**src/rtl/isa_bus_pkg.sv**
```systemverilog
// ---------------------------------------------------------------------------
// isa_bus_pkg
// Shared definitions for the ISA I/O write master and its request FIFO:
// bus widths, the port 80h POST-code address, the write-cycle FSM state
// enum, the packed request record and a helper for phase counter loads.
// ---------------------------------------------------------------------------
package isa_bus_pkg;

    localparam int ISA_ADDR_W = 20;
    localparam int ISA_DATA_W = 8;
    localparam int REQ_W      = ISA_ADDR_W + ISA_DATA_W;

    // Phase counter width; wide enough for any cycle-length parameter.
    localparam int CNT_W = 8;

    localparam logic [ISA_ADDR_W-1:0] Port80Addr = 20'h00080;

    typedef enum logic [2:0] {
        IDLE,
        ADDR,
        CMD,
        HOLD,
        RECOVER
    } isa_state_t;

    typedef struct packed {
        logic [ISA_ADDR_W-1:0] addr;
        logic [ISA_DATA_W-1:0] data;
    } isa_req_t;

    // A phase lasting N clocks counts down from N-1 to 0.
    function automatic logic [CNT_W-1:0] phase_load(input int cycles);
        return CNT_W'(cycles - 1);
    endfunction

endpackage

```
**src/rtl/isa_req_fifo.sv**
```systemverilog
// ---------------------------------------------------------------------------
// isa_req_fifo
// Synchronous first-word-fall-through FIFO holding queued write requests.
// Depth must be a power of two so the pointers wrap naturally.
//   clock, reset : clock and synchronous active-high reset (flushes FIFO)
//   push, wdata  : write request; ignored when full
//   pop          : consume the head entry; ignored when empty
//   rdata        : current head entry (valid while !empty)
//   full, empty  : occupancy flags derived from the registered count
//   count        : number of stored entries
// ---------------------------------------------------------------------------
module isa_req_fifo
    import isa_bus_pkg::*;
#(
    parameter int Depth = 4,
    parameter int Width = REQ_W
) (
    input  logic                       clock,
    input  logic                       reset,
    input  logic                       push,
    input  logic [Width-1:0]           wdata,
    input  logic                       pop,
    output logic [Width-1:0]           rdata,
    output logic                       full,
    output logic                       empty,
    output logic [$clog2(Depth+1)-1:0] count
);

    localparam int PtrW   = $clog2(Depth);
    localparam int CountW = $clog2(Depth + 1);

    logic [Width-1:0]  mem [Depth];
    logic [PtrW-1:0]   rd_ptr;
    logic [PtrW-1:0]   wr_ptr;
    logic [CountW-1:0] count_q;
    logic              do_push;
    logic              do_pop;

    assign do_push = push && !full;
    assign do_pop  = pop && !empty;

    always_ff @(posedge clock) begin
        if (reset) begin
            rd_ptr  <= '0;
            wr_ptr  <= '0;
            count_q <= '0;
        end else begin
            if (do_push) begin
                wr_ptr <= wr_ptr + PtrW'(1);
            end
            if (do_pop) begin
                rd_ptr <= rd_ptr + PtrW'(1);
            end
            // A simultaneous push and pop leaves the occupancy unchanged.
            case ({do_push, do_pop})
                2'b10:   count_q <= count_q + CountW'(1);
                2'b01:   count_q <= count_q - CountW'(1);
                default: count_q <= count_q;
            endcase
        end
    end

    // Storage needs no reset: an entry is only read after it was written.
    always_ff @(posedge clock) begin
        if (do_push) begin
            mem[wr_ptr] <= wdata;
        end
    end

    assign rdata = mem[rd_ptr];
    assign full  = (count_q == CountW'(Depth));
    assign empty = (count_q == '0);
    assign count = count_q;

endmodule

```
**src/rtl/isa_io_write_master.sv**
```systemverilog
// ---------------------------------------------------------------------------
// isa_io_write_master
// ISA 8-bit I/O write initiator. Queued (address, data) requests are turned
// into complete I/O write cycles: BALE pulse, SA/SD drive, IOW strobe, data
// hold and a recovery gap before the next cycle.
//   Clock, Reset    : clock and synchronous active-high reset
//   ReqValid/Ready  : request handshake; ReqReady is low while FIFO is full
//   ReqAddr/ReqData : I/O address and write data of the request
//   SA, SD, SDOe    : ISA address, data and data-buffer drive enable
//   BALE            : address latch enable, active high
//   IOW             : I/O write strobe, active low
//   AEN             : low while this master owns the bus cycle
//   SBHE            : tied high, only 8-bit transfers are issued
//   Busy            : a cycle is in progress or requests are queued
//   Done            : one-clock pulse as each cycle's recovery ends
// ---------------------------------------------------------------------------
module isa_io_write_master
    import isa_bus_pkg::*;
#(
    parameter int FifoDepth     = 4,
    parameter int BaleCycles    = 2,
    parameter int IowCycles     = 6,
    parameter int HoldCycles    = 1,
    parameter int RecoverCycles = 3
) (
    input  logic                  Clock,
    input  logic                  Reset,
    input  logic                  ReqValid,
    output logic                  ReqReady,
    input  logic [ISA_ADDR_W-1:0] ReqAddr,
    input  logic [ISA_DATA_W-1:0] ReqData,
    output logic [ISA_ADDR_W-1:0] SA,
    output logic [ISA_DATA_W-1:0] SD,
    output logic                  SDOe,
    output logic                  BALE,
    output logic                  IOW,
    output logic                  AEN,
    output logic                  SBHE,
    output logic                  Busy,
    output logic                  Done
);

    localparam int FifoCountW = $clog2(FifoDepth + 1);

    isa_state_t            state;
    isa_state_t            state_next;
    logic [CNT_W-1:0]      counter;
    logic [CNT_W-1:0]      counter_next;

    logic [REQ_W-1:0]      fifo_rdata;
    logic                  fifo_full;
    logic                  fifo_empty;
    logic [FifoCountW-1:0] fifo_count;
    isa_req_t              head;

    logic                  phase_end;
    logic                  start;

    logic [ISA_ADDR_W-1:0] sa_next;
    logic [ISA_DATA_W-1:0] sd_next;
    logic                  sdoe_next;
    logic                  bale_next;
    logic                  iow_next;
    logic                  aen_next;
    logic                  done_next;

    isa_req_fifo #(
        .Depth (FifoDepth),
        .Width (REQ_W)
    ) u_fifo (
        .clock (Clock),
        .reset (Reset),
        .push  (ReqValid),
        .wdata ({ReqAddr, ReqData}),
        .pop   (start),
        .rdata (fifo_rdata),
        .full  (fifo_full),
        .empty (fifo_empty),
        .count (fifo_count)
    );

    assign head      = isa_req_t'(fifo_rdata);
    assign phase_end = (counter == '0);

    // A new cycle starts from IDLE, or straight out of the last recovery
    // clock so back-to-back requests are spaced by exactly RecoverCycles
    // idle clocks rather than one extra IDLE clock.
    assign start = !fifo_empty && ((state == IDLE) || ((state == RECOVER) && phase_end));

    assign ReqReady = !fifo_full;
    assign Busy     = (state != IDLE) || (fifo_count != '0);
    assign SBHE     = 1'b1;

    // State, phase counter and all bus outputs are registered here.
    always_ff @(posedge Clock) begin
        if (Reset) begin
            state   <= IDLE;
            counter <= '0;
            SA      <= '0;
            SD      <= '0;
            SDOe    <= 1'b0;
            BALE    <= 1'b0;
            IOW     <= 1'b1;
            AEN     <= 1'b1;
            Done    <= 1'b0;
        end else begin
            state   <= state_next;
            counter <= counter_next;
            SA      <= sa_next;
            SD      <= sd_next;
            SDOe    <= sdoe_next;
            BALE    <= bale_next;
            IOW     <= iow_next;
            AEN     <= aen_next;
            Done    <= done_next;
        end
    end

    // Each phase counts down from its length minus one, then advances.
    always_comb begin
        state_next   = state;
        counter_next = counter;
        case (state)
            IDLE: begin
                if (start) begin
                    state_next   = ADDR;
                    counter_next = phase_load(BaleCycles);
                end
            end
            ADDR: begin
                if (phase_end) begin
                    state_next   = CMD;
                    counter_next = phase_load(IowCycles);
                end else begin
                    counter_next = counter - CNT_W'(1);
                end
            end
            CMD: begin
                if (phase_end) begin
                    state_next   = HOLD;
                    counter_next = phase_load(HoldCycles);
                end else begin
                    counter_next = counter - CNT_W'(1);
                end
            end
            HOLD: begin
                if (phase_end) begin
                    state_next   = RECOVER;
                    counter_next = phase_load(RecoverCycles);
                end else begin
                    counter_next = counter - CNT_W'(1);
                end
            end
            RECOVER: begin
                if (phase_end) begin
                    if (start) begin
                        state_next   = ADDR;
                        counter_next = phase_load(BaleCycles);
                    end else begin
                        state_next = IDLE;
                    end
                end else begin
                    counter_next = counter - CNT_W'(1);
                end
            end
            default: begin
                state_next   = IDLE;
                counter_next = '0;
            end
        endcase
    end

    // Bus signals change only at phase boundaries; SA and SD keep their
    // last values between cycles.
    always_comb begin
        sa_next   = SA;
        sd_next   = SD;
        sdoe_next = SDOe;
        bale_next = BALE;
        iow_next  = IOW;
        aen_next  = AEN;
        done_next = 1'b0;

        if (start) begin
            sa_next   = head.addr;
            sd_next   = head.data;
            sdoe_next = 1'b1;
            aen_next  = 1'b0;
            bale_next = 1'b1;
        end

        case (state)
            ADDR: begin
                if (phase_end) begin
                    bale_next = 1'b0;
                    iow_next  = 1'b0;
                end
            end
            CMD: begin
                if (phase_end) begin
                    iow_next = 1'b1;
                end
            end
            HOLD: begin
                if (phase_end) begin
                    sdoe_next = 1'b0;
                    aen_next  = 1'b1;
                end
            end
            RECOVER: begin
                if (phase_end) begin
                    done_next = 1'b1;
                end
            end
            default: begin
            end
        endcase
    end

endmodule

```
**config.mk**
```make
export PLATFORM = ihp-sg13g2
export DESIGN_NAME = isa_io_write_master
export DESIGN_NICKNAME = d
export VERILOG_FILES = /design/src/rtl/isa_bus_pkg.sv /design/src/rtl/isa_req_fifo.sv /design/src/rtl/isa_io_write_master.sv
export SDC_FILE = /design/constraint.sdc
export NUM_CORES = 1
export LEC_CHECK = 0
export BUFFER_PORTS_ARGS = -buffer_cell sg13g2_buf_2
export CAP_MARGIN = 10
export CORE_ASPECT_RATIO = 1.75
export CORE_MARGIN = 20
export CORE_UTILIZATION = 35
export CTS_CLUSTER_DIAMETER = 120
export CTS_CLUSTER_SIZE = 5
export DETAILED_ROUTE_END_ITERATION = 8
export HOLD_SLACK_MARGIN = 0.06
export PLACE_DENSITY = 0.5
export SYNTH_ARGS = -nofsm -noshare
export SYNTH_HDL_FRONTEND = slang
export SYNTH_HIERARCHICAL = 1
export SYNTH_SLANG_ARGS = --single-unit
```
**constraint.sdc**
```tcl
create_clock -name Clock -period 2.2 [get_ports Clock]
set_input_delay 0.22 -clock Clock [delete_from_list [all_inputs] [get_ports Clock]]
set_output_delay 0.22 -clock Clock [all_outputs]
set_load 0.005 [all_outputs]
```
==> results_tabular.tex, run 1 <==
\begin{tabular}{lr}
\hline
Metric & Value \\
\hline
\multicolumn{2}{l}{\textbf{Floorplan}} \\
Boundary pin count & 67 \\
Tap cell count & 0 \\
Die outline width & $\sim$190 um \\
Die height & 309.4 um \\
Starting density of the core & 0.3570 \\
Die footprint & around 0.060 sq mm \\
Core Footprint & between 0.04 and 0.05 sq mm \\
Number of standard-cell rows in the floorplan & 70 \\
\multicolumn{2}{l}{\textbf{Status}} \\
Outcome & complete, but fails checks \\
Violations in the final reports & max-fanout violations \\
\multicolumn{2}{l}{\textbf{Clock network}} \\
Post-cts repair resize count & 0 \\
Clock Latency Late Sink & around 0.37 ns \\
Buffer levels on the longest clock path & 3 \\
Number of clock sinks seen by CTS & 165 \\
Cts bufs inserted & 49 \\
Clock slew at reported path FFs & approximately 0.03 ns \\
Master cell of the clock root buffer & sg13g2\_buf\_8 \\
TritonCTS clock tree & done \\
Depth of the CTS H-tree & 5 \\
\multicolumn{2}{l}{\textbf{Place}} \\
Instance count after placement with tap cells included & about 800 \\
Area post-placement & between 0.015 and 0.02 sq mm \\
Port Buffer Count & between 60 and 70 \\
Final HPWL DP & approximately 19000 um \\
Final estimated routing congestion in global placement & between 0.4 and 0.5 \\
\multicolumn{2}{l}{\textbf{Cells and area}} \\
Utilization after layout & 0.4406 \\
\# nets final & a little over 900 \\
Number of inserted diodes & 0 \\
Number of cells in the finished layout apart from fillers & 905 \\
Area growth from synthesis to layout & 23.42\% \\
Fraction of final layout cells sized beyond drive strength 1 & 0.1525 \\
Post-layout instance area & 0.01791 sq mm \\
\multicolumn{2}{l}{\textbf{STA}} \\
Crit share post-route & 0.7237 \\
Worst rel slew slack & 0.8180 \\
Pins over their fanout limit & 1 \\
Hold violation count in the final report & 0 \\
Peak clock frequency supported by timing & approximately 630 MHz \\
Unrepaired setup endpoints after global routing & false \\
Clock Skew & 0.006067 ns \\
Accumulated negative setup slack & 0 ns \\
Transition at the pin with the smallest max-transition slack & between 0.4 and 0.5 ns \\
Final setup violation count & 0 \\
Max-slew violations & 0 \\
Clock period minus worst slack & between 1.5 and 2 ns \\
\multicolumn{2}{l}{\textbf{Yosys}} \\
Portion of the post-synthesis area used by sequential elements & 0.5571 \\
Count of mapped cells out of synthesis & around 590 \\
Flop and latch count out of synthesis & 165 \\
Total standard cell area after synthesis & around 0.015 sq mm \\
Avg Cell Area, Syn & approximately 25 sq um \\
Netlist cell types & 39 \\
Dominant synthesized flop cell & sg13g2\_dfrbpq\_1 \\
Synth Warn \# & 4 \\
\multicolumn{2}{l}{\textbf{Worst hold path}} \\
Cell count of the worst hold path & 2 \\
Hold/Removal Path Class & in2reg \\
Start point of the worst hold path & ReqData[2] \\
Hold-critical path endpoint & u\_fifo/mem[2][2] \\
\multicolumn{2}{l}{\textbf{Routing}} \\
Post-DR wirelength/cell & approximately 28 um \\
Number of vias per cell & around 5.6 \\
Remaining routing DRC violations & 0 \\
Remaining number of nets flagged by the antenna check after routing & 0 \\
Overall via count from detail\_route & a little over 5000 \\
Initial drt markers & approximately 220 \\
Iteration count of the initial detailed-routing pass & 4 \\
Final wirelength & 25140 um \\
\multicolumn{2}{l}{\textbf{Setup path}} \\
Launching element type of the critical path & register \\
R2r setup slk & 0.61 ns \\
Worst endpoint data arrival time & approximately 1.8 ns \\
Kind of capture point of the worst setup path & register \\
Type of the worst setup path & reg2reg \\
Biggest fanout along the worst timing path & 8 \\
R2r startpoint & u\_fifo/count[0] \\
Cells on worst reg2reg path & 5 \\
Required arrival time at the worst endpoint & 2.45 ns \\
Reg-to-reg critical path endpoint & u\_fifo/mem[3][22] \\
\multicolumn{2}{l}{\textbf{Global route}} \\
Maximum number of pins on one net before global-route repair & 17 \\
Initial antenna violation count & 0 \\
Remaining global-route overflow & 0 \\
Number of global-route vias before repair & between 5000 and 6000 \\
Wire length of the first global-routing pass & between 30000 and 40000 um \\
All-Layer GR Usage & 0.05814 \\
\multicolumn{2}{l}{\textbf{Power}} \\
Worst-case vdd ir drop & 4248 uV \\
Leakage Power & $\sim$1500 nW \\
Power per unit of standard cell area & $\sim$580 mW/mm\^{}2 \\
\multicolumn{2}{l}{\textbf{Flow run}} \\
Number of violations of the max-capacitance limit & 0 \\
\hline
\end{tabular}
[flip-flops by register name (all words and copies together) (netlist names), named ones only]
| signal | cells |
|---|---|
| SD | 8 |
| u_fifo/wr_ptr | 2 |
| u_fifo/rd_ptr | 2 |
| IOW | 1 |
| BALE | 1 |
| u_fifo/mem | 112 |
| u_fifo/count | 3 |
| state | 3 |
| Done | 1 |
| counter | 8 |
| AEN | 1 |
| SDOe | 1 |
| SA | 20 |
[power breakdown]
part | internal, mW | switching (mW)
Clock | 2.16 | 0.979
Combinational | 1.03 | 0.740
Sequential | 5.13 | 0.300
Total | 8.32 | 2.02
[final cells by class]
type / count / area (sq um)
Clock buffer: 49 / 1504
Sequential cell: 165 / 8083
Fill cell: 2367 / 22730
Multi-Input combinational cell: 362 / 5521
Inverter: 13 / 83.46
Clock inverter: 5 / 27.22
Tie cell: 166 / 1205
Timing Repair Buffer: 145 / 1484
[cell usage in the layout, fill, tap and decap left out, types with 3 or more instances in the layout]
cell                    n
sg13g2_dfrbpq_1       165
sg13g2_nor2_1          21
sg13g2_nand4_1          4
sg13g2_nor3_1           8
sg13g2_nand3_1          9
sg13g2_buf_2           72
sg13g2_a221oi_1         6
sg13g2_a21o_1           3
sg13g2_nor4_1           4
sg13g2_dlygate4sd3_1   28
sg13g2_mux4_1          28
sg13g2_mux2_1         141
sg13g2_nor3_2           4
sg13g2_buf_1           41
sg13g2_buf_16          16
sg13g2_xnor2_1          3
sg13g2_or3_2            3
sg13g2_nand2b_1         4
sg13g2_buf_8           35
sg13g2_tiehi          166
sg13g2_nand3b_1         3
sg13g2_o21ai_1         11
sg13g2_nor2b_1         63
sg13g2_nand2_1          9
sg13g2_inv_1           17
sg13g2_and2_1           6
sg13g2_a21oi_1         15
[logic make-up (layout without fill, tap and decap cells)]
kind of cell           count (synthesis)  in the layout  share of synthesized area
flip-flops                           165            165                     0.5571
other                                  2            166                   0.001000
XOR/XNOR                               4              4                   0.004002
buffers and inverters                 56            212                    0.06140
AND/OR/NAND/NOR                      151            151                    0.09929
AO/OA/AOI/OAI                         38             38                    0.02738
multiplexers                         169            169                     0.2498
[Yosys cell counts (all sizes together), types with 3 or more instances]
| library cell | n | share of area |
|---|---|---|
| nor2 | 21 | 0.011 |
| nand4 | 4 | 0.0030 |
| mux4 | 28 | 0.074 |
| a221oi | 6 | 0.0060 |
| nor3 | 12 | 0.0095 |
| buf | 43 | 0.056 |
| nand2 | 9 | 0.0045 |
| o21ai | 11 | 0.0069 |
| a21oi | 15 | 0.0094 |
| nand3 | 9 | 0.0056 |
| xnor2 | 3 | 0.0030 |
| nand2b | 5 | 0.0035 |
| nor4 | 4 | 0.0030 |
| nor2b | 64 | 0.040 |
| dfrbpq | 165 | 0.56 |
| inv | 13 | 0.0058 |
| a21o | 4 | 0.0036 |
| nand3b | 3 | 0.0026 |
| and2 | 6 | 0.0038 |
| mux2 | 141 | 0.18 |
| or3 | 5 | 0.0048 |
| or4 | 4 | 0.0043 |
[worst max-delay path by stage]
stage / endpoint / slack [ns] / cells past startpoint / startpoint
final: u_fifo/mem[3][22] / 0.61 / 5 / u_fifo/count[0]
after global routing: u_fifo/count[2] / 0.39 / 9 / u_fifo/count[1]
after CTS: u_fifo/count[2] / 0.57 / 9 / u_fifo/count[1]
after detailed placement: u_fifo/count[2] / 0.58 / 9 / u_fifo/count[1]
after global placement: SA[13] / 0.62 / 7 / counter[1]
after floorplan: u_fifo/count[1] / 0.64 / 12 / counter[0]
[layer usage]
metal / vias to the layer above / routed length (um) / track usage
Metal3: 66 / 10400 / 0.08816
Metal5: - / 14 / 0
Metal1: 2718 / - / -
Metal2: 2275 / 14370 / 0.1506
Metal4: 2 / 359 / 0
[critical path, cell delays in order (launching register included)]
cell	delay, ns
sg13g2_dfrbpq_1	0.23
sg13g2_nand2b_2	0.14
sg13g2_o21ai_1	0.35
sg13g2_or3_2	0.25
sg13g2_buf_1	0.27
sg13g2_mux2_1	0.23
[timing repair]
item	4_1_cts	5_1_grt
hold endpoints to repair	95	1
hold buffers	27	1
setup buffers	0	0
endpoints found under the setup margin	0	0
[through the flow]
| stage | worst slack, ns | hold slack (ns) | power, mW |
|---|---|---|---|
| after floorplan | 0.6434 | 0.2645 | 6.821 |
| after global placement | 0.6200 | 0.2817 | 7.162 |
| after detailed placement | 0.5850 | 0.2918 | 7.206 |
| after CTS | 0.5726 | 0.06361 | 10.42 |
| after global routing | 0.3940 | 0.07822 | 10.77 |
| final | 0.6080 | 0.09862 | 10.34 |
Note: power is estimated with default switching activity, not from simulation.
==> run 2: changes to the inputs <==
- ABC_AREA: not set -> 1
- PLACE_DENSITY: 0.5 -> 0.53
- clock period: 2.2 -> 1.45 ns (I/O delays scaled with it)
==> results_tabular.tex, run 2 <==
\begin{tabular}{lr}
\hline
Metric & Value \\
\hline
\multicolumn{2}{l}{\textbf{Status}} \\
Outcome & complete, but fails checks \\
Violations in the final reports & max-fanout violations \\
\multicolumn{2}{l}{\textbf{Routing}} \\
Final wirelength & 26850 um (+6.8\%) \\
Post-DR wirelength/cell & 22.13 um (-20\%) \\
Overall via count from detail\_route & 6361 (+26\%) \\
DR WL Metal4 & 714 um (+99\%) \\
Iteration count of the initial detailed-routing pass & 4 (unchanged) \\
Initial drt markers & 308 (+39\%) \\
Remaining number of nets flagged by the antenna check after routing & 0 (unchanged) \\
Post-route Metal2 wirelength & 15320 um (+6.6\%) \\
Remaining routing DRC violations & 0 (unchanged) \\
Number of vias per cell & 5.244 (-6.2\%) \\
Total Metal3 wirelength after detailed routing & 10810 um (+4.0\%) \\
\multicolumn{2}{l}{\textbf{Cells and area}} \\
Commonest non-fill, non-tap cell in the layout & sg13g2\_nand2\_1 \\
Fraction of final layout cells sized beyond drive strength 1 & 0.1385 (-0.01399) \\
Register name with the most flops & u\_fifo/mem \\
Max FFs per register & 112 (unchanged) \\
Number of inserted diodes & 0 (unchanged) \\
Area growth from synthesis to layout & 28.65\% \\
\# nets final & 1241 (+33\%) \\
Most used cells in the layout excluding fill and tap cells & sg13g2\_nand2\_1 (204), sg13g2\_tiehi (166), sg13g2\_dfrbpq\_1 (163), sg13g2\_o21ai\_1 (149), sg13g2\_inv\_1 (95) \\
Top flop regs & u\_fifo/mem: 112 flops, SA: 20 flops \\
\multicolumn{2}{l}{\textbf{Power}} \\
Switching power of the nets & 4.208 mW (+110\%) \\
Sequential share of power & 0.507 (-0.018) \\
Worst-case vdd ir drop & 18330 uV (+330\%) \\
Power per unit of standard cell area & 954.1 mW/mm\^{}2 (+65\%) \\
Clock Power Share & 0.280 (-0.024) \\
Switch share & 0.2450 (+0.04967) \\
Combinational cell fraction of total power & 0.213 (+0.042) \\
Leakage Power & 1426 nW (-7.3\%) \\
Internal power & 12.97 mW (+56\%) \\
\multicolumn{2}{l}{\textbf{Global route}} \\
Maximum number of pins on one net before global-route repair & 17 (unchanged) \\
Initial antenna violation count & 0 (unchanged) \\
Number of global-route vias before repair & 6491 (+16\%) \\
All-Layer GR Usage & 0.06352 (+0.005377) \\
Wire length of the first global-routing pass & 42290 um (+8.6\%) \\
Remaining global-route overflow & 0 (unchanged) \\
\multicolumn{2}{l}{\textbf{Setup path}} \\
Kind of capture point of the worst setup path & register \\
Launching element type of the critical path & register \\
Required arrival time at the worst endpoint & 1.70 ns (-0.75 ns) \\
Biggest fanout along the worst timing path & 7 (-1) \\
Type of the worst setup path & reg2reg \\
Worst endpoint data arrival time & 1.58 ns (-0.26 ns) \\
\multicolumn{2}{l}{\textbf{Flow run}} \\
Number of violations of the max-capacitance limit & 0 (unchanged) \\
\multicolumn{2}{l}{\textbf{Yosys}} \\
Flop and latch count out of synthesis & 165 (unchanged) \\
Synth Warn \# & 4 (unchanged) \\
Avg Cell Area, Syn & 16.39 sq um (-34\%) \\
Area share of the largest cell type after synthesis & 0.5776 (+0.02048) \\
Top cells by area in the synthesized netlist & sg13g2\_dfrbpq\_1 (58\%), sg13g2\_nand2\_1 (11\%), sg13g2\_o21ai\_1 (9.7\%) \\
Leading post-synthesis cells by instance count & sg13g2\_nand2\_1 (205), sg13g2\_dfrbpq\_1 (165), sg13g2\_o21ai\_1 (149) \\
Synth area leader & sg13g2\_dfrbpq\_1 \\
Dominant synthesized flop cell & sg13g2\_dfrbpq\_1 \\
Most common cell in the synthesized netlist & sg13g2\_nand2\_1 \\
Total standard cell area after synthesis & 0.01400 sq mm (-3.5\%) \\
Count of mapped cells out of synthesis & 854 (+46\%) \\
Netlist cell types & 25 (-36\%) \\
Portion of the post-synthesis area used by sequential elements & 0.5776 (+0.02048) \\
\multicolumn{2}{l}{\textbf{Place}} \\
Final HPWL DP & 20440 um (+7.9\%) \\
Port Buffer Count & 65 (unchanged) \\
Final estimated routing congestion in global placement & 0.4898 (+0.97\%) \\
Post-Place Setup Slack & 0.06869 ns (-0.5163 ns) \\
\multicolumn{2}{l}{\textbf{STA}} \\
Clock period minus worst slack & 1.334 ns (-0.2578 ns) \\
Pins over their fanout limit & 1 (unchanged) \\
Hold violation count in the final report & 0 (unchanged) \\
Unrepaired setup endpoints after global routing & true \\
Max-slew violations & 0 (unchanged) \\
Worst rel slew slack & 0.8346 (+0.01658) \\
Transition at the pin with the smallest max-transition slack & 0.4147 ns (-0.04157 ns) \\
Peak clock frequency supported by timing & 749.5 MHz (+19\%) \\
Final setup violation count & 0 (unchanged) \\
Post-route worst setup slack & 0.1158 ns (-0.4922 ns) \\
Clock Skew & 0.01093 ns (+0.004867 ns) \\
Accumulated negative setup slack & 0 ns (unchanged) \\
Crit share post-route & 0.9202 (+0.1965) \\
\multicolumn{2}{l}{\textbf{Floorplan}} \\
Starting density of the core & 0.3560 (-0.0009672) \\
Boundary pin count & 67 (unchanged) \\
Die outline width & 191.2 um (-1.4\%) \\
Number of standard-cell rows in the floorplan & 69 (-1.4\%) \\
Tap cell count & 0 (unchanged) \\
Die footprint & 0.05822 sq mm (-3.0\%) \\
Die height & 304.5 um (-1.6\%) \\
Core Footprint & 0.03931 sq mm (-3.3\%) \\
\multicolumn{2}{l}{\textbf{Clock network}} \\
Clock Latency Late Sink & 0.37 ns (about the same) \\
Buffer levels on the longest clock path & 3 (unchanged) \\
Clock slew at reported path FFs & 0.03 ns (about the same) \\
Master cell of the clock root buffer & sg13g2\_buf\_8 \\
Cts bufs inserted & 49 (unchanged) \\
Depth of the CTS H-tree & 5 (unchanged) \\
Number of clock sinks seen by CTS & 165 (unchanged) \\
TritonCTS clock tree & done \\
\multicolumn{2}{l}{\textbf{Worst hold path}} \\
Hold/Removal Path Class & reg2reg \\
\hline
\end{tabular}
run 2: cell count changes in the layout (fill, tap and decap cells not counted), moves of 60 or more:
cell            delta
sg13g2_o21ai_1   +138
sg13g2_a21oi_1    +66
sg13g2_nand2_1   +195
sg13g2_nor2b_1    -60
sg13g2_mux2_1    -141
sg13g2_inv_1      +78
run 2: repair_timing:
item,CTS,global route
endpoints found under the setup margin,0,27
endpoints found under the hold margin,117,0
gates resized for setup,0,9
setup buffers,0,6
hold buffers,30,0
run 2: power groups by stage:
| stage | registers (mW) | clock network [mW] | logic [mW] |
|---|---|---|---|
| 3_5_place_dp | 8.77 | 0 | 3.57 |
| 5_1_grt | 8.83 | 5.09 | 4.19 |
| 4_1_cts | 8.73 | 4.88 | 3.64 |
| 6_report | 8.71 | 4.81 | 3.67 |
| 3_3_place_gp | 8.76 | 0 | 3.54 |
| 2_1_floorplan | 8.58 | 0 | 2.50 |
run 2: path summary, 6_finish.rpt:
kind,from,to,slack [ns],depth (start not counted)
worst max-delay path,counter[1],SA[15],0.12,11
worst min-delay path,SA[2],SA[2],0.28,2
worst max register to register,counter[1],SA[15],0.12,11
worst min register to register,SA[2],SA[2],0.28,2
run 2: final cells by class:
cell class	count	area, sq um
Clock buffer	49	1504
Timing Repair Buffer	194	1929
Sequential cell	165	8087
Multi-Input combinational cell	542	4750
Tie cell	166	1205
Inverter	92	504.4
Clock inverter	5	27.22
Fill cell	2401	21300
run 2: per-layer routing:
| layer | GRT usage | up-vias | part of all wire |
|---|---|---|---|
| Metal3 | 0.09239 | 85 | 0.40 |
| Metal1 | - | 3499 | - |
| Metal2 | 0.1699 | 2777 | 0.57 |
| Metal4 | 0 | 0 | 0.027 |
| Metal5 | 0 | - | 0 |
run 2: cell families (layout without fill, tap and decap cells):
group | count (synthesis) | after routing | share of synthesized area
AOI/OAI and AO/OA | 282 | 282 | 0.1953
and+or+nand+nor | 256 | 256 | 0.1394
DFF | 165 | 165 | 0.5776
buffers and inverters | 145 | 340 | 0.08258
xor gates and xnor gates | 4 | 4 | 0.004149
other | 2 | 166 | 0.001037
run 2: through the flow:
stage | instances | cell area, sq um | hold WS [ns] | power (mW) | util
floorplan | 1018 | 15190 | 0.1977 | 11.09 | -
global placement | 1124 | 15930 | 0.2751 | 12.29 | 0.4051
detailed placement | 1124 | 15930 | 0.2808 | 12.34 | 0.4051
CTS | 1208 | 17950 | 0.2884 | 17.25 | 0.4565
global route | 1213 | 18010 | 0.2987 | 18.11 | 0.4580
finish | 1213 | 18010 | 0.2836 | 17.18 | 0.4580
run 2: critical path: stages, from the launching register on:
cell	delay [ns]
sg13g2_dfrbpq_2	0.19
sg13g2_nor2_2	0.06
sg13g2_nand3_1	0.13
sg13g2_nor3_2	0.12
sg13g2_nand3_1	0.13
sg13g2_nand2_1	0.06
sg13g2_nand2_2	0.06
sg13g2_buf_4	0.10
sg13g2_buf_4	0.09
sg13g2_buf_4	0.09
sg13g2_o21ai_1	0.13
sg13g2_a21oi_2	0.05
==> run 3: changes to the inputs <==
- BUFFER_PORTS_ARGS: -buffer_cell sg13g2_buf_2 -> not set
- DONT_BUFFER_PORTS: not set -> 1
- PLACE_DENSITY: 0.53 -> 0.51
==> results_tabular.tex, run 3 (same netlist as run 2, synthesis figures left out) <==
\begin{tabular}{lr}
\hline
Metric & Value \\
\hline
\multicolumn{2}{l}{\textbf{Setup path}} \\
Library cell appearing most often on the critical path & sg13g2\_buf\_1 \\
Required arrival time at the worst endpoint & 1.70 ns (about the same) \\
Kind of capture point of the worst setup path & register \\
Cells on worst reg2reg path & 11 (unchanged) \\
Reg-to-reg critical path endpoint & u\_fifo/count[0] \\
Buffers \& Inverters on Critical Path & 5 (+2) \\
Worst endpoint data arrival time & 1.59 ns (about the same) \\
CP max stage cell & sg13g2\_dlygate4sd3\_1 \\
Biggest fanout along the worst timing path & 8 (+1) \\
Cell chain of the critical path & dlygate4sd3\_1, buf\_1, inv\_1, buf\_1, buf\_2, o21ai\_1, a21oi\_2 \\
Crit-path leading delay family & buffers and inverters \\
R2r startpoint & counter[0] \\
R2r setup slk & 0.11 ns (about the same) \\
Type of the worst setup path & in2reg \\
Launching element type of the critical path & input pin \\
Largest incremental delay on the critical path & 0.45 ns (+0.26 ns) \\
\multicolumn{2}{l}{\textbf{Worst hold path}} \\
Start point of the worst hold path & u\_fifo/mem[0][3] \\
Hold-critical path endpoint & u\_fifo/mem[0][3] \\
Hold/Removal Path Class & reg2reg \\
Cell count of the worst hold path & 2 (unchanged) \\
\multicolumn{2}{l}{\textbf{Status}} \\
Outcome & complete, but fails checks \\
Violations in the final reports & max-fanout violations \\
\multicolumn{2}{l}{\textbf{STA}} \\
Peak clock frequency supported by timing & 744.5 MHz (-0.67\%) \\
Crit share post-route & 0.9263 (+0.006177) \\
Accumulated negative setup slack & 0 ns (unchanged) \\
Clock Skew & 0.008161 ns (-0.002774 ns) \\
Post-route worst setup slack & 0.1068 ns (-0.008956 ns) \\
Worst rel slew slack & 0.8266 (-0.008023) \\
Pins over their fanout limit & 1 (unchanged) \\
Max-slew violations & 0 (unchanged) \\
Hold violation count in the final report & 0 (unchanged) \\
Transition at the pin with the smallest max-transition slack & 0.4348 ns (+0.02012 ns) \\
Final setup violation count & 0 (unchanged) \\
Clock period minus worst slack & 1.343 ns (+0.008956 ns) \\
Unrepaired setup endpoints after global routing & true \\
\multicolumn{2}{l}{\textbf{Clock network}} \\
Depth of the CTS H-tree & 5 (unchanged) \\
Master cell of the clock root buffer & sg13g2\_buf\_8 \\
Number of clock sinks seen by CTS & 165 (unchanged) \\
Clock slew at reported path FFs & 0.03 ns (about the same) \\
Buffer levels on the longest clock path & 3 (unchanged) \\
Cts bufs inserted & 49 (unchanged) \\
TritonCTS clock tree & done \\
Clock Latency Late Sink & 0.37 ns (about the same) \\
\multicolumn{2}{l}{\textbf{Power}} \\
Power per unit of standard cell area & 973.5 mW/mm\^{}2 (+2.0\%) \\
Power after layout & 16.90 mW (-1.6\%) \\
Internal power & 12.75 mW (-1.7\%) \\
Switching power of the nets & 4.145 mW (-1.5\%) \\
Leakage Power & 1455 nW (+2.0\%) \\
Combinational cell fraction of total power & 0.199 (-0.014) \\
Switch share & 0.2453 (+0.0003558) \\
Clock Power Share & 0.284 (+0.004) \\
Worst-case vdd ir drop & 14790 uV (-19\%) \\
Sequential share of power & 0.516 (+0.009) \\
\multicolumn{2}{l}{\textbf{Global route}} \\
All-Layer GR Usage & 0.06302 (-0.0005028) \\
Wire length of the first global-routing pass & 41880 um (-0.99\%) \\
Remaining global-route overflow & 0 (unchanged) \\
Maximum number of pins on one net before global-route repair & 17 (unchanged) \\
Number of global-route vias before repair & 6306 (-2.9\%) \\
Initial antenna violation count & 0 (unchanged) \\
\multicolumn{2}{l}{\textbf{Cells and area}} \\
Top flop regs & u\_fifo/mem: 112 flops, SA: 20 flops \\
Number of cells in the finished layout apart from fillers & 1144 (-5.7\%) \\
Register name with the most flops & u\_fifo/mem \\
Area growth from synthesis to layout & 24.01\% \\
Commonest non-fill, non-tap cell in the layout & sg13g2\_nand2\_1 \\
Number of inserted diodes & 0 (unchanged) \\
\# nets final & 1172 (-5.6\%) \\
Max FFs per register & 112 (unchanged) \\
Most used cells in the layout excluding fill and tap cells & sg13g2\_nand2\_1 (205), sg13g2\_tiehi (166), sg13g2\_dfrbpq\_1 (165), sg13g2\_o21ai\_1 (149), sg13g2\_inv\_1 (96) \\
Number of fill cells & 2430 (+1.2\%) \\
Fraction of final layout cells sized beyond drive strength 1 & 0.08829 (-0.05021) \\
\multicolumn{2}{l}{\textbf{Place}} \\
Final HPWL DP & 20020 um (-2.1\%) \\
Instance count after placement with tap cells included & 1058 (-5.9\%) \\
Final estimated routing congestion in global placement & 0.4914 (+0.33\%) \\
Port Buffer Count & 0 (-100\%) \\
Post-Place Setup Slack & 0.09903 ns (+0.03034 ns) \\
\multicolumn{2}{l}{\textbf{Floorplan}} \\
Tap cell count & 0 (unchanged) \\
Die height & 304.5 um (unchanged) \\
Number of standard-cell rows in the floorplan & 69 (unchanged) \\
Die outline width & 191.2 um (unchanged) \\
Boundary pin count & 67 (unchanged) \\
Starting density of the core & 0.3560 (unchanged) \\
Die footprint & 0.05822 sq mm (unchanged) \\
Core Footprint & 0.03931 sq mm (unchanged) \\
\multicolumn{2}{l}{\textbf{Routing}} \\
Initial drt markers & 222 (-28\%) \\
Final wirelength & 26630 um (-0.80\%) \\
Post-route Metal2 wirelength & 14780 um (-3.5\%) \\
Post-DR wirelength/cell & 23.28 um (+5.2\%) \\
Remaining number of nets flagged by the antenna check after routing & 0 (unchanged) \\
Remaining routing DRC violations & 0 (unchanged) \\
DR WL Metal4 & 807 um (+13\%) \\
Number of vias per cell & 5.364 (+2.3\%) \\
Iteration count of the initial detailed-routing pass & 4 (unchanged) \\
Overall via count from detail\_route & 6136 (-3.5\%) \\
Total Metal3 wirelength after detailed routing & 11050 um (+2.1\%) \\
\multicolumn{2}{l}{\textbf{Flow run}} \\
Number of violations of the max-capacitance limit & 0 (unchanged) \\
\hline
\end{tabular}
run 3: cell types whose count changed in the layout (fill, tap and decap cells not counted):
cell,change
sg13g2_nand2_2,-1
sg13g2_buf_1,-7
sg13g2_buf_8,+1
sg13g2_nor2_2,-1
sg13g2_buf_4,-7
sg13g2_dfrbpq_1,+2
sg13g2_nand2_1,+1
sg13g2_inv_2,-1
sg13g2_dfrbpq_2,-2
sg13g2_buf_2,-56
sg13g2_nor2_1,+1
sg13g2_inv_1,+1
run 3: metal layers:
layer | track usage | part of all wire | vias to the layer above
Metal4 | 0 | 0.030 | 0
Metal5 | 0 | 0 | -
Metal1 | - | - | 3362
Metal2 | 0.1647 | 0.55 | 2682
Metal3 | 0.09472 | 0.41 | 92
run 3: how the worst max path moves through the flow:
stage	start	end	depth (start not counted)
after CTS	counter[2]	u_fifo/count[0]	11
final	Reset	SD[4]	7
after global placement	counter[0]	u_fifo/count[0]	11
after global routing	counter[0]	u_fifo/count[0]	11
after detailed placement	counter[0]	register	11
after floorplan	counter[0]	u_fifo/count[0]	12
run 3: cell type report:
cell class	instances	area, sq um	area share
Sequential cell	165	8083	0.4657
Clock buffer	49	1504	0.08666
Clock inverter	5	27.22	0.001568
Inverter	92	502.6	0.02896
Tie cell	166	1205	0.06941
Multi-Input combinational cell	542	4743	0.2733
Timing Repair Buffer	125	1292	0.07443
run 3: what timing repair did:
item                                    4_1_cts  5_1_grt
endpoints found under the hold margin       128        0
setup buffers                                 0        1
hold buffers                                 30        0
endpoints found under the setup margin        0       10
gates resized for setup                       0        2
run 3: worst min-delay path: cells and delay by family, from the launching register on:
| family | cells | cell delay (ns) |
|---|---|---|
| flip-flops | 1 | 0.17 |
| AND/OR/NAND/NOR | 1 | 0.04 |
| AO/OA/AOI/OAI | 1 | 0.04 |
run 3: stage by stage:
step | instance area, sq um | util | hold slack, ns
6_report | 17360 | 0.4415 | 0.2849
5_1_grt | 17360 | 0.4415 | 0.2980
4_1_cts | 17330 | 0.4410 | 0.2895
3_5_place_dp | 15310 | 0.3896 | 0.2082
3_3_place_gp | 15310 | 0.3896 | 0.2081
2_1_floorplan | 15190 | - | 0.1977
run 3: power by group through the flow:
stage	registers (mW)	logic, mW	clock network [mW]
global placement	8.80	3.28	0
detailed placement	8.81	3.31	0
global route	8.86	3.86	5.08
floorplan	8.58	2.50	0
CTS	8.77	3.39	4.88
finish	8.73	3.36	4.81
